[config.mk]
export PLATFORM = ihp-sg13g2
export DESIGN_NAME = edge_hgrad_engine
export DESIGN_NICKNAME = d
export VERILOG_FILES = /design/src/rtl/edge_pkg.sv /design/src/rtl/edge_hgrad_word.sv /design/src/rtl/edge_hgrad_engine.sv
export SDC_FILE = /design/constraint.sdc
export NUM_CORES = 1
export LEC_CHECK = 0
export ABC_AREA = 1
export ABC_CLOCK_PERIOD_IN_PS = 2300
export BUFFER_PORTS_ARGS = -buffer_cell sg13g2_buf_4
export CORE_ASPECT_RATIO = 0.6
export CORE_MARGIN = 20
export CORE_UTILIZATION = 43
export CTS_CLUSTER_SIZE = 4
export DETAILED_ROUTE_END_ITERATION = 12
export PLACE_DENSITY = 0.67
export SYNTH_ARGS = -nofsm -noshare
export SYNTH_HDL_FRONTEND = slang
export SYNTH_SLANG_ARGS = --single-unit
[constraint.sdc]
create_clock -name clk_i -period 2.3 [get_ports clk_i]
set_input_delay 0.345 -clock clk_i [delete_from_list [all_inputs] [get_ports clk_i]]
set_output_delay 0.345 -clock clk_i [all_outputs]
set_load 0.05 [all_outputs]
[src/rtl/edge_pkg.sv]
// Shared types and constants for the horizontal-gradient edge engine.
// Latency: n/a (types, constants and a pure helper function only).
// Backpressure: n/a.
package edge_pkg;

  localparam int PixelW     = 8;
  localparam int PixPerWord = 4;

  typedef enum logic [2:0] {
    ST_IDLE,
    ST_RD_REQ,
    ST_RD_WAIT,
    ST_WR_REQ,
    ST_WR_WAIT,
    ST_DONE
  } edge_state_e;

  // Words per row: a partially filled last word still costs a full word.
  function automatic logic [15:0] ceil_div4(input logic [15:0] n);
    return 16'((17'(n) + 17'd3) >> 2);
  endfunction

endpackage

[src/rtl/edge_hgrad_word.sv]
// Per-word horizontal gradient magnitude and threshold, four 8-bit lanes.
// Latency: purely combinational, zero cycles.
// Backpressure: none; the caller decides when the result is captured.
module edge_hgrad_word
  import edge_pkg::*;
(
  input  logic [31:0] word_i,
  input  logic [7:0]  prev_i,
  input  logic        row_first_i,
  input  logic [7:0]  thresh_i,
  output logic [31:0] result_o,
  output logic [7:0]  prev_o
);

  logic [PixelW-1:0] lane0_left;
  logic [31:0]       left_vec;

  // At the start of a row lane 0 is compared with itself so its gradient is 0.
  assign lane0_left = row_first_i ? word_i[7:0] : prev_i;
  // Left neighbour of lane k sits at byte k of this vector.
  assign left_vec   = {word_i[23:0], lane0_left};

  for (genvar k = 0; k < PixPerWord; k++) begin : g_lane
    logic [PixelW-1:0] pix;
    logic [PixelW-1:0] left;
    logic signed [8:0] diff;
    logic [PixelW-1:0] mag;

    assign pix  = word_i[k*PixelW +: PixelW];
    assign left = left_vec[k*PixelW +: PixelW];
    assign diff = $signed({1'b0, pix}) - $signed({1'b0, left});
    assign mag  = diff[8] ? 8'(-diff) : diff[7:0];
    // A zero threshold passes the raw magnitude through.
    assign result_o[k*PixelW +: PixelW] =
        (thresh_i == 8'd0) ? mag : ((mag >= thresh_i) ? 8'hFF : 8'h00);
  end

  // Lane 3 feeds lane 0 of the next word in the same row.
  assign prev_o = word_i[31:24];

endmodule

[src/rtl/edge_hgrad_engine.sv]
// Walks a greyscale image over OBI, writing thresholded horizontal gradients.
// Latency: 4 cycles per word minimum (read req, read rsp, write req, write rsp).
// Backpressure: request held stable until gnt; one transaction outstanding.
module edge_hgrad_engine
  import edge_pkg::*;
#(
  parameter logic [31:0] OutOffset = 32'h0000_1000,
  parameter logic [7:0]  Threshold = 8'd32
) (
  input  logic        clk_i,
  input  logic        rst_ni,
  input  logic        start_i,
  input  logic        clear_i,
  output logic        done_o,
  output logic        busy_o,
  output logic        err_o,
  input  logic [31:0] img_base_addr_i,
  input  logic [15:0] img_width_i,
  input  logic [15:0] img_height_i,
  output logic        obi_req_o,
  input  logic        obi_gnt_i,
  output logic [31:0] obi_addr_o,
  output logic        obi_we_o,
  output logic [3:0]  obi_be_o,
  output logic [31:0] obi_wdata_o,
  input  logic        obi_rvalid_i,
  input  logic [31:0] obi_rdata_i,
  input  logic        obi_err_i
);

  edge_state_e state_q, state_d;

  logic [31:0] base_q;
  logic [15:0] wpr_q;
  logic [15:0] height_q;
  logic [15:0] col_q;
  logic [15:0] row_q;
  logic [29:0] idx_q;
  logic [7:0]  prev_q;
  logic [31:0] result_q;
  logic        abort_q;
  logic        err_q;

  logic [31:0] grad_word;
  logic [7:0]  grad_prev;
  logic        idle_like;
  logic        start_acc;
  logic        zero_dim;
  logic        col_wrap;
  logic        last_word;
  logic        abort_now;
  logic        row_first;
  logic [31:0] word_off;

  assign idle_like = (state_q == ST_IDLE) || (state_q == ST_DONE);
  // Clear beats start when both arrive together.
  assign start_acc = idle_like && start_i && !clear_i;
  assign zero_dim  = (img_width_i == 16'd0) || (img_height_i == 16'd0);
  assign col_wrap  = (col_q == wpr_q - 16'd1);
  assign last_word = col_wrap && (row_q == height_q - 16'd1);
  // A clear arriving in the very cycle of a response aborts immediately.
  assign abort_now = abort_q || clear_i;
  assign row_first = (col_q == 16'd0);
  assign word_off  = {idx_q, 2'b00};

  assign busy_o   = !idle_like;
  assign done_o   = (state_q == ST_DONE);
  assign err_o    = err_q;
  assign obi_be_o = 4'hF;

  edge_hgrad_word u_word (
    .word_i      (obi_rdata_i),
    .prev_i      (prev_q),
    .row_first_i (row_first),
    .thresh_i    (Threshold),
    .result_o    (grad_word),
    .prev_o      (grad_prev)
  );

  // State register.
  always_ff @(posedge clk_i) begin
    if (!rst_ni) begin
      state_q <= ST_IDLE;
    end else begin
      state_q <= state_d;
    end
  end

  // Next state and OBI request outputs; outputs depend only on registered state.
  always_comb begin
    state_d     = state_q;
    obi_req_o   = 1'b0;
    obi_we_o    = 1'b0;
    obi_addr_o  = 32'h0;
    obi_wdata_o = 32'h0;
    unique case (state_q)
      ST_IDLE, ST_DONE: begin
        if (clear_i) begin
          state_d = ST_IDLE;
        end else if (start_i) begin
          state_d = zero_dim ? ST_DONE : ST_RD_REQ;
        end
      end
      ST_RD_REQ: begin
        obi_req_o  = 1'b1;
        obi_addr_o = (base_q + word_off) & 32'hFFFF_FFFC;
        if (obi_gnt_i) begin
          state_d = ST_RD_WAIT;
        end
      end
      ST_RD_WAIT: begin
        if (obi_rvalid_i) begin
          if (abort_now) begin
            state_d = ST_IDLE;
          end else if (obi_err_i) begin
            state_d = ST_DONE;
          end else begin
            state_d = ST_WR_REQ;
          end
        end
      end
      ST_WR_REQ: begin
        obi_req_o   = 1'b1;
        obi_we_o    = 1'b1;
        obi_addr_o  = (base_q + OutOffset + word_off) & 32'hFFFF_FFFC;
        obi_wdata_o = result_q;
        if (obi_gnt_i) begin
          state_d = ST_WR_WAIT;
        end
      end
      ST_WR_WAIT: begin
        if (obi_rvalid_i) begin
          if (abort_now) begin
            state_d = ST_IDLE;
          end else if (obi_err_i || last_word) begin
            state_d = ST_DONE;
          end else begin
            state_d = ST_RD_REQ;
          end
        end
      end
      default: state_d = ST_IDLE;
    endcase
  end

  // Job registers, position counters, result capture, abort and error flags.
  always_ff @(posedge clk_i) begin
    if (!rst_ni) begin
      base_q   <= 32'h0;
      wpr_q    <= 16'h0;
      height_q <= 16'h0;
      col_q    <= 16'h0;
      row_q    <= 16'h0;
      idx_q    <= 30'h0;
      prev_q   <= 8'h0;
      result_q <= 32'h0;
      abort_q  <= 1'b0;
      err_q    <= 1'b0;
    end else begin
      if (start_acc) begin
        base_q   <= img_base_addr_i;
        wpr_q    <= ceil_div4(img_width_i);
        height_q <= img_height_i;
        col_q    <= 16'h0;
        row_q    <= 16'h0;
        idx_q    <= 30'h0;
        prev_q   <= 8'h0;
        err_q    <= 1'b0;
      end

      if (clear_i) begin
        err_q <= 1'b0;
        if (!idle_like) begin
          abort_q <= 1'b1;
        end
      end

      if (state_q == ST_RD_WAIT && obi_rvalid_i) begin
        if (obi_err_i) begin
          err_q <= 1'b1;
        end else begin
          result_q <= grad_word;
          prev_q   <= grad_prev;
        end
      end

      if (state_q == ST_WR_WAIT && obi_rvalid_i) begin
        if (obi_err_i) begin
          err_q <= 1'b1;
        end else if (!last_word && !abort_now) begin
          idx_q <= idx_q + 30'd1;
          if (col_wrap) begin
            col_q <= 16'h0;
            row_q <= row_q + 16'd1;
          end else begin
            col_q <= col_q + 16'd1;
          end
        end
      end

      // Any return to idle retires a pending abort.
      if (state_d == ST_IDLE) begin
        abort_q <= 1'b0;
      end
    end
  end

endmodule

Word level (Yosys, flattened, before mapping)
Index checks and enable logic that the tools add are counted.
{ "classes": {"addsub": 17, "multipliers": 0, "n_div": 0, "magnitude_cmp": 4, "n_eq_ne": 7, "shift": 0, "mux": 48, "bitwise": 3, "reduce_logical": 24} }
{ "ops": {"columns": ["op", "n"], "rows": [
  ["$mux W16", 10],
  ["$mux W30", 4],
  ["$mux W8", 12],
  ["$add A32 B32 Y32", 2],
  ["$pmux W32 S2", 1],
  ["$logic_not A16 Y1", 3],
  ["$sub A8 B8 Y9", 4],
  ["$mux W3", 11],
  ["$add A16 B1 Y16 const B", 2],
  ["$add A32 B13 Y32 const B", 1],
  ["$eq A16 B16 Y1", 2],
  ["$ge A8 B6 Y1 const B", 4],
  ["$mux W32", 1],
  ["$neg A8 Y8", 4],
  ["$add A30 B1 Y30 const B", 1],
  ["$add A16 B2 Y17 const B", 1],
  ["$sub A15 B1 Y16 const B", 1],
  ["$sub A16 B1 Y16 const B", 1],
  ["$pmux W3 S5", 1],
  ["$mux W1", 8],
  ["$eq A3 B2 Y1 const B", 2],
  ["$eq A3 B3 Y1 const B", 2],
  ["$logic_and A1 B1 Y1", 6],
  ["$logic_not A3 Y1", 2],
  ["other kinds (6)", 17]
]} }
{ "word_totals": {"reg_bits": 170, "latch_bits": 0, "mem_bits_rw": 0, "romBits": 0, "inputBits": 103, "output_inout_bits": 73, "wordCells": 114, "memories": 0} }

Longest topological paths before layout
Gate-level depths: netlist of run 1.
{ "depth": {"ltp_word": 10, "ltp_mapped": 27, "mapped_depth_nobuf": 27} }

Hierarchy
From an unflattened synthesis of run 1, not the netlist that was laid out.
{ "unflattened": {"cells_unflattened": 2149, "area_unflattened_um2": 25049.0} }
{ "modules_own_cells": {"columns": ["mod", "instances", "cells_each", "area_each_um2", "seq_area_each_um2"], "rows": [
  ["edge_hgrad_engine", 1, 1666, 20712.9, 8230.1],
  ["edge_hgrad_word", 1, 483, 4336.1, 0.0]
]} }

Least setup slack after synthesis of run 1
Ideal clock, no wire load.
{ "synth_timing": {"kind": "reg-to-output", "from": "register state_q[0]", "to": "output obi_wdata_o[10]", "t_arrival_ns": 2.598, "t_required_ns": 1.955, "setup_slack_ns": -0.643, "path_stages_with_launch": 10, "path_buffers": 3, "cell_sequence": "dfrbpq_1 inv_1 nor2_1 inv_1 nor2_1 inv_1 buf_1 buf_1 nor2b_1 buf_1"} }
{ "synth_between": {"elab_chain_cells": 2} }
{ "synth_lines": {"columns": ["item", "line", "rtl"], "rows": [
  ["start: declaration", "edge_hgrad_engine.sv:31", "edge_state_e state_q, state_d;"],
  ["start signal: assignment", "edge_hgrad_engine.sv:85", "state_q <= state_d;"],
  ["$eq A3 B2 Y1", "edge_hgrad_engine.sv:96", "unique case (state_q)"],
  ["$mux W32", "edge_hgrad_engine.sv:96", null],
  ["end: declaration", "edge_hgrad_engine.sv:25", "output logic [31:0] obi_wdata_o,"]
]} }
No other way between the ends.

Worst setup path in the final report of run 1
{ "layout_timing": {"from": "register base_q[2]", "to": "output obi_addr_o[10]"} }
{ "layout_between": {"elab_chain_cells": 3, "elab_cells_between_ends": 4, "cone_classes": "3 x add/sub; 1 x mux"} }
{ "layout_lines": {"columns": ["item", "line", "rtl"], "rows": [
  ["start: declaration", "edge_hgrad_engine.sv:33", "logic [31:0] base_q;"],
  ["start signal: assignment", "edge_hgrad_engine.sv:161", "base_q <= img_base_addr_i;"],
  ["$add A32 B13 Y32", "edge_hgrad_engine.sv:125", "obi_addr_o = (base_q + OutOffset + word_off) & 32'hFFFF_FFFC;"],
  ["$add A32 B32 Y32", "edge_hgrad_engine.sv:125", null],
  ["$pmux W32 S2 (*)", "edge_hgrad_engine.sv:96", null],
  ["end: declaration", "edge_hgrad_engine.sv:22", "output logic [31:0] obi_addr_o,"]
]} }
Every way passes the cells marked *; elsewhere a longest branch is shown, timed or not.

==> run_results.csv, run 1 <==
group,metric,value,unit
power_and_ir_drop,cellPowerDensity,292,nW/um^2
run_status,outcome,"complete, but fails checks",
run_status,violations,"fanout limit, setup timing",
logic_synthesis,yosysUniqueCellTypes,31,
placed_design,place_congestion,0.584,
setup_path,arrival,2540,ps
logic_synthesis,yosys_warnings,1,
final_layout,multiInputGateArea,11800,um^2
sta,whs,221,ps
sta,post-route-period-util,126,%
sta,drv_fanout,1,
global_route,grt_busiest_layer,"Metal2",
clock_network,h-tree-depth,5,
floorplanning,core-area,45100,um^2
clock_network,cts_tree,"done",
sta,fin_setup_tns,-21220,ps
setup_path,crit_path_max_fanout,2,
floorplanning,io_pins,176,
global_route,overflow,0,
setup_path,required,1960,ps
power_and_ir_drop,netSwitchingPower,1670,uW
global_route,grt_max_degree,17,
final_layout,final_layout_size_suffix_gt1_share,20.7,%
power_and_ir_drop,power.total,8570,uW
sta,rsz0062_at_grt,"yes",
flow_run,cap_violations,0,
global_route,first_global_vias,12900,
final_layout,seq_area,6870,um^2
placed_design,portBuffers,167,
sta,worst_clock_skew,8.74,ps
floorplanning,die_w,318,um
global_route,grt_pass1_wl,80000,um
setup_path,path_class,"reg2out",
floorplanning,fp.dieH,207,um
placed_design,placed_cells,2177,
detailed_routing,routed_via_density,5.30,
global_route,antenna_found_initial,0,
floorplanning,rows,43,
detailed_routing,routedWlPerCell,21.5,um
power_and_ir_drop,p_int,6900,uW
final_layout,final_net_count,2465,
power_and_ir_drop,power.leakage,1.19,uW
global_route,grt_use_total,10.1,%
placed_design,dp_hpwl,38300,um
placed_design,place_ws,-227,ps
detailed_routing,drc,0,
logic_synthesis,netlist_area,19900,um^2
detailed_routing,first_iter_violations,573,
final_layout,syn2layout_area_growth,47.5,%
detailed_routing,dr_total_vias,12600,
logic_synthesis,ys_seq_area_share,34.4,%
power_and_ir_drop,irDropWorstVdd,0.00661,V
min_path,hp-class,"in2reg",
sta,hold_viol,0,
sta,setup_ws,-588,ps
global_route,metal2_usage,23.3,%
power_and_ir_drop,comb_power_share,11.1,%
logic_synthesis,syn_inst,1687,
clock_network,root_buffer,"buf_16",
sta,maxSlewViolCount,0,
sta,period_minus_slack,2890,ps
sta,fmax,346,MHz
sta,setup_violations,81,
floorplanning,taps,0,
clock_network,cts.sinks,140,
clock_network,clk_latency,290,ps
power_and_ir_drop,p_sw_share,19.5,%
logic_synthesis,syn_avg_cell_area,11.8,um^2
global_route,use_metal3,17.5,%
power_and_ir_drop,p_clk_share,49.0,%
detailed_routing,ant_nets,0,
clock_network,clkTransAtPathRegs,20,ps
final_layout,fillers,2356,
sta,slew_headroom,79.3,%
logic_synthesis,yosys_register_bits,140,
setup_path,end_kind,"output port",
clock_network,postCtsHoldBufs,0,
clock_network,clockBufferDepth,3,
floorplanning,die_area,65700,um^2
power_and_ir_drop,p_seq_share,39.9,%
final_layout,antenna_cells,0,
setup_path,worstSetupStartpointType,"register",
detailed_routing,drt_pass1_iterations,4,
floorplanning,initial_core_util,44.2,%
detailed_routing,drt_wl_total,50900,um
final_layout,stdcell_count,2372,
sta,worstMarginPinSlew,520,ps
global_route,grt_util_metal4,0.345,%
clock_network,cts_buffers,49,
[power by group through the flow]
| stage | registers, uW | logic [uW] | clock network (uW) |
|---|---|---|---|
| 2_1_floorplan | 3440 | 523 | 0 |
| 3_3_place_gp | 3440 | 849 | 0 |
| 3_5_place_dp | 3440 | 869 | 0 |
| 4_1_cts | 3420 | 921 | 4230 |
| 5_1_grt | 3430 | 1060 | 4370 |
| 6_report | 3420 | 953 | 4200 |
[worst paths after layout]
kind	depth (start not counted)	startpoint	end	slack, ps
min	3	img_base_addr_i[12]	base_q[12]	220
min reg2reg	2	abort_q	abort_q	310
max	27	base_q[2]	obi_addr_o[10]	-590
max reg2reg	23	wpr_q[0]	row_q[12]	-350
[final cells by class]
class                      count  area share [%]
clock buffer                  49            7.56
clock inverter                12           0.222
inverter                     264            4.98
multi-input combinational   1200            40.3
sequential                   140            23.4
tie                          146            3.61
timing repair buffer         561            19.9
[stage by stage]
| step | utilization [%] | area (um^2) |
|---|---|---|
| 3_3_place_gp | 55.1 | 24800 |
| 3_5_place_dp | 55.1 | 24800 |
| 5_1_grt | 65.2 | 29400 |
| 2_1_floorplan | - | 21100 |
| 4_1_cts | 64.4 | 29100 |
| 6_report | 65.2 | 29400 |
[flip-flops by register name, summed over array words and instances (netlist names), 4 cells and up]
name,flops
height_q,16
wpr_q,15
row_q,16
prev_q,8
base_q,30
idx_q,30
col_q,16
result_q,4
[Yosys cell counts (all sizes together)]
| cell type | count | area [um^2] |
|---|---|---|
| and2 | 19 | 172 |
| nand2b | 24 | 218 |
| nand3b | 7 | 88.9 |
| and3 | 4 | 50.8 |
| nand4 | 24 | 261 |
| inv | 264 | 1440 |
| or2 | 7 | 63.5 |
| a21oi | 102 | 925 |
| xnor2 | 96 | 1390 |
| tielo | 1 | 7.26 |
| nor3 | 60 | 595 |
| dfrbpq | 140 | 6860 |
| o21ai | 147 | 1330 |
| nand2 | 328 | 2400 |
| buf | 81 | 604 |
| nor2b | 31 | 281 |
| a221oi | 10 | 145 |
| a22oi | 14 | 152 |
| xor2 | 29 | 421 |
| and4 | 1 | 14.5 |
| nor2 | 176 | 1320 |
| tiehi | 1 | 7.26 |
| nor4 | 20 | 218 |
| nand3 | 92 | 835 |
| a21o | 9 | 114 |
[routing by layer]
layer | wire length [um] | vias to the layer above
Metal4 | 2100 | 8
Metal5 | 30 | -
Metal1 | - | 6697
Metal2 | 25300 | 5495
Metal3 | 23500 | 375
[critical path: stages (launching register included)]
cell,delay [ps]
dfrbpq_2,180
nand2_2,60
o21ai_1,180
nand2_2,90
nand2_1,50
nand2_2,60
nand2_2,40
nand2_2,60
buf_1,70
buf_1,60
buf_1,70
buf_1,80
buf_1,80
buf_1,70
buf_1,70
buf_1,60
buf_1,70
buf_1,70
buf_1,60
buf_1,70
buf_1,70
buf_1,80
buf_1,70
buf_1,80
o21ai_1,70
a21oi_1,110
nor3_2,100
buf_8,120
[kinds of logic (layout without fill, tap and decap cells)]
family                    count (synthesis)  in the layout  share of synthesized area, %
DFF                                     140            140                          34.4
AOI/OAI and AO/OA                       282            282                          13.4
buffers and inverters                   345            886                          10.3
xor gates and xnor gates                125            125                          9.11
other                                     2            146                        0.0729
and+or+nand+nor                         793            793                          32.7
[cell usage in the layout, fill, tap and decap left out, drive strengths merged]
cell    instances
a221oi         10
nor2          176
buf           610
a22oi          14
xor2           29
nor3           60
xnor2          96
and2           19
and4            1
a21o            9
o21ai         147
dfrbpq        140
nand2         328
tielo           2
inv           276
nor4           20
nand2b         24
nand3b          7
a21oi         102
tiehi         144
nand3          92
and3            4
or2             7
nor2b          31
nand4          24
[repair_timing]
action	CTS	global route
pin swaps	63	91
setup buffers	169	37
endpoints found under the setup margin	74	89
resized for setup	155	96
(Power assumes the default switching activity.)
==> inputs of run 2 (changes only) <==
--- a/config.mk
+++ b/config.mk
@@ -14,6 +14,7 @@
 export CTS_CLUSTER_SIZE = 4
 export DETAILED_ROUTE_END_ITERATION = 12
 export PLACE_DENSITY = 0.67
+export RECOVER_POWER = 100
 export SYNTH_ARGS = -nofsm -noshare
 export SYNTH_HDL_FRONTEND = slang
 export SYNTH_SLANG_ARGS = --single-unit
==> run 2 against run 1 <==
- clock-buffer cell count unchanged
- total power about the same
- largest cell class unchanged
- the flow still finishes with violations (fanout limit, setup timing)
- combinational power down 0.4%
==> run_results.csv, run 2 (synthesized netlist as in run 1, its figures left out) <==
group,metric,value,unit
clock_network,clk_latency,290,ps
run_status,violations,"fanout limit, setup timing",
min_path,hp-class,"in2reg",
power_and_ir_drop,p_int,6900,uW
floorplanning,die_w,318,um
sta,hold_viol,0,
sta,worstMarginPinSlew,525,ps
final_layout,final_net_count,2465,
floorplanning,rows,43,
setup_path,arrival,2570,ps
detailed_routing,routed_via_density,5.31,
floorplanning,io_pins,176,
setup_path,reg2reg_setup_slack,-350,ps
detailed_routing,ant_nets,0,
clock_network,cts_buffers,49,
power_and_ir_drop,p_seq_share,39.9,%
global_route,antenna_found_initial,0,
power_and_ir_drop,power.total,8570,uW
setup_path,required,1960,ps
final_layout,final_layout_size_suffix_gt1_share,20.4,%
sta,fmax,344,MHz
min_path,hp-start,"img_base_addr_i[12]",
power_and_ir_drop,cellPowerDensity,292,nW/um^2
placed_design,place_congestion,0.584,
detailed_routing,drt_pass1_iterations,4,
detailed_routing,first_iter_violations,609,
power_and_ir_drop,comb_power_share,11.1,%
final_layout,layout_common_cells,"buf_1 (344), inv_1 (268), nand2_1 (243)",
sta,drv_fanout,1,
floorplanning,fp.dieH,207,um
setup_path,end_kind,"output port",
final_layout,final_common_cell,"buf_1",
final_layout,antenna_cells,0,
detailed_routing,drt_wl_total,50900,um
setup_path,rr_startpoint,"wpr_q[0]",
global_route,grt_pass1_wl,80000,um
setup_path,setup.worst_path.start,"base_q[2]",
clock_network,clkTransAtPathRegs,20,ps
global_route,overflow,0,
power_and_ir_drop,netSwitchingPower,1670,uW
final_layout,seq_area,6870,um^2
placed_design,portBuffers,167,
run_status,outcome,"complete, but fails checks",
floorplanning,die_area,65700,um^2
power_and_ir_drop,p_clk_share,49.0,%
sta,slew_headroom,79.1,%
sta,post-route-period-util,127,%
sta,setup_ws,-610,ps
sta,period_minus_slack,2910,ps
clock_network,root_buffer,"buf_16",
final_layout,multiInputGateArea,11800,um^2
detailed_routing,drc,0,
power_and_ir_drop,power.leakage,1.19,uW
final_layout,fillers,2360,
clock_network,clockBufferDepth,3,
sta,worst_clock_skew,8.77,ps
global_route,grt_use_total,10.1,%
clock_network,cts.sinks,140,
setup_path,crit_path_max_fanout,3,
floorplanning,core-area,45100,um^2
final_layout,syn2layout_area_growth,47.4,%
sta,rsz0062_at_grt,"yes",
power_and_ir_drop,irDropWorstVdd,0.00661,V
floorplanning,initial_core_util,44.2,%
final_layout,reg.largest.list,"base_q (30), idx_q (30)",
setup_path,worstSetupStartpointType,"register",
power_and_ir_drop,p_sw_share,19.5,%
sta,maxSlewViolCount,0,
detailed_routing,dr_total_vias,12600,
placed_design,dp_hpwl,38300,um
clock_network,cts_tree,"done",
sta,setup_violations,80,
floorplanning,taps,0,
global_route,grt_max_degree,17,
setup_path,path_class,"reg2out",
flow_run,cap_violations,0,
clock_network,h-tree-depth,5,
global_route,first_global_vias,12900,
placed_design,place_ws,-227,ps
detailed_routing,routedWlPerCell,21.5,um
==> run 2: cell types whose count changed in the layout (fill, tap and decap cells not counted) <==
| cell | delta |
|---|---|
| nor3_1 | +1 |
| nor2_2 | -1 |
| dlygate4sd2_1 | +2 |
| nor2_1 | +1 |
| buf_4 | -5 |
| buf_1 | +3 |
| nor3_2 | -1 |
==> run 2: metrics by stage <==
step | TNS (ps) | utilization (%) | area, um^2 | hold slack [ps] | std cells
floorplan | -154 | - | 21100 | 271 | 1831
global placement | -4080 | 55.1 | 24800 | 295 | 2177
detailed placement | -8140 | 55.1 | 24800 | 296 | 2177
CTS | -15880 | 64.4 | 29100 | 177 | 2389
global route | -42920 | 65.1 | 29400 | 194 | 2372
finish | -20790 | 65.1 | 29400 | 221 | 2372
==> run 2: path summary, 6_finish.rpt <==
check / end / depth (start not counted)
setup / recovery: obi_addr_o[23] / 24
hold / removal: base_q[12] / 3
setup reg to reg: row_q[12] / 23
hold reg to reg: height_q[15] / 2
==> run 2: power groups by stage <==
| stage | logic [uW] | registers, uW | clock network (uW) |
|---|---|---|---|
| 2_1_floorplan | 523 | 3440 | 0 |
| 3_5_place_dp | 869 | 3440 | 0 |
| 3_3_place_gp | 849 | 3440 | 0 |
| 5_1_grt | 1060 | 3430 | 4370 |
| 6_report | 949 | 3420 | 4200 |
| 4_1_cts | 921 | 3420 | 4230 |
==> run 2: cell type report <==
cell class | count | area share [%]
sequential | 140 | 23.4
multi-input combinational | 1200 | 40.3
clock buffer | 49 | 7.57
clock inverter | 12 | 0.223
timing repair buffer | 561 | 19.9
inverter | 264 | 4.98
tie | 146 | 3.61
==> run 2: critical path, stage by stage (launching register included) <==
cell and delay (ps):
dfrbpq_2 180, nand2_2 60, o21ai_1 180, nand2_2 90, nand3_1 70, buf_1 100
nand2_2 60, nand2b_1 60, nand2_2 60, nand2_2 40, nand2_2 60, a21oi_2 90
nand3_1 110, nand2_2 60, nand2_2 50, o21ai_1 160, buf_1 130, nand2_2 70
o21ai_1 170, nand3_1 110, nand2_1 70, a21oi_1 70, o21ai_1 50, o21ai_1 60
buf_4 110
==> run 2: layer usage <==
layer	share of wire, %	wire length, um	vias up	global-route usage [%]
Metal5	0.037	19	-	0
Metal3	46	23500	408	17.5
Metal1	-	-	6698	-
Metal2	49	25000	5472	23.3
Metal4	4.7	2370	6	0.345
==> run 2: what timing repair did <==
| item | in CTS | in global routing |
|---|---|---|
| resized for setup | 155 | 96 |
| hold buffers | 0 | 0 |
| hold endpoints to repair | 0 | 0 |
| pin swaps | 63 | 91 |
| setup buffers | 169 | 37 |
| setup endpoints to repair | 74 | 89 |
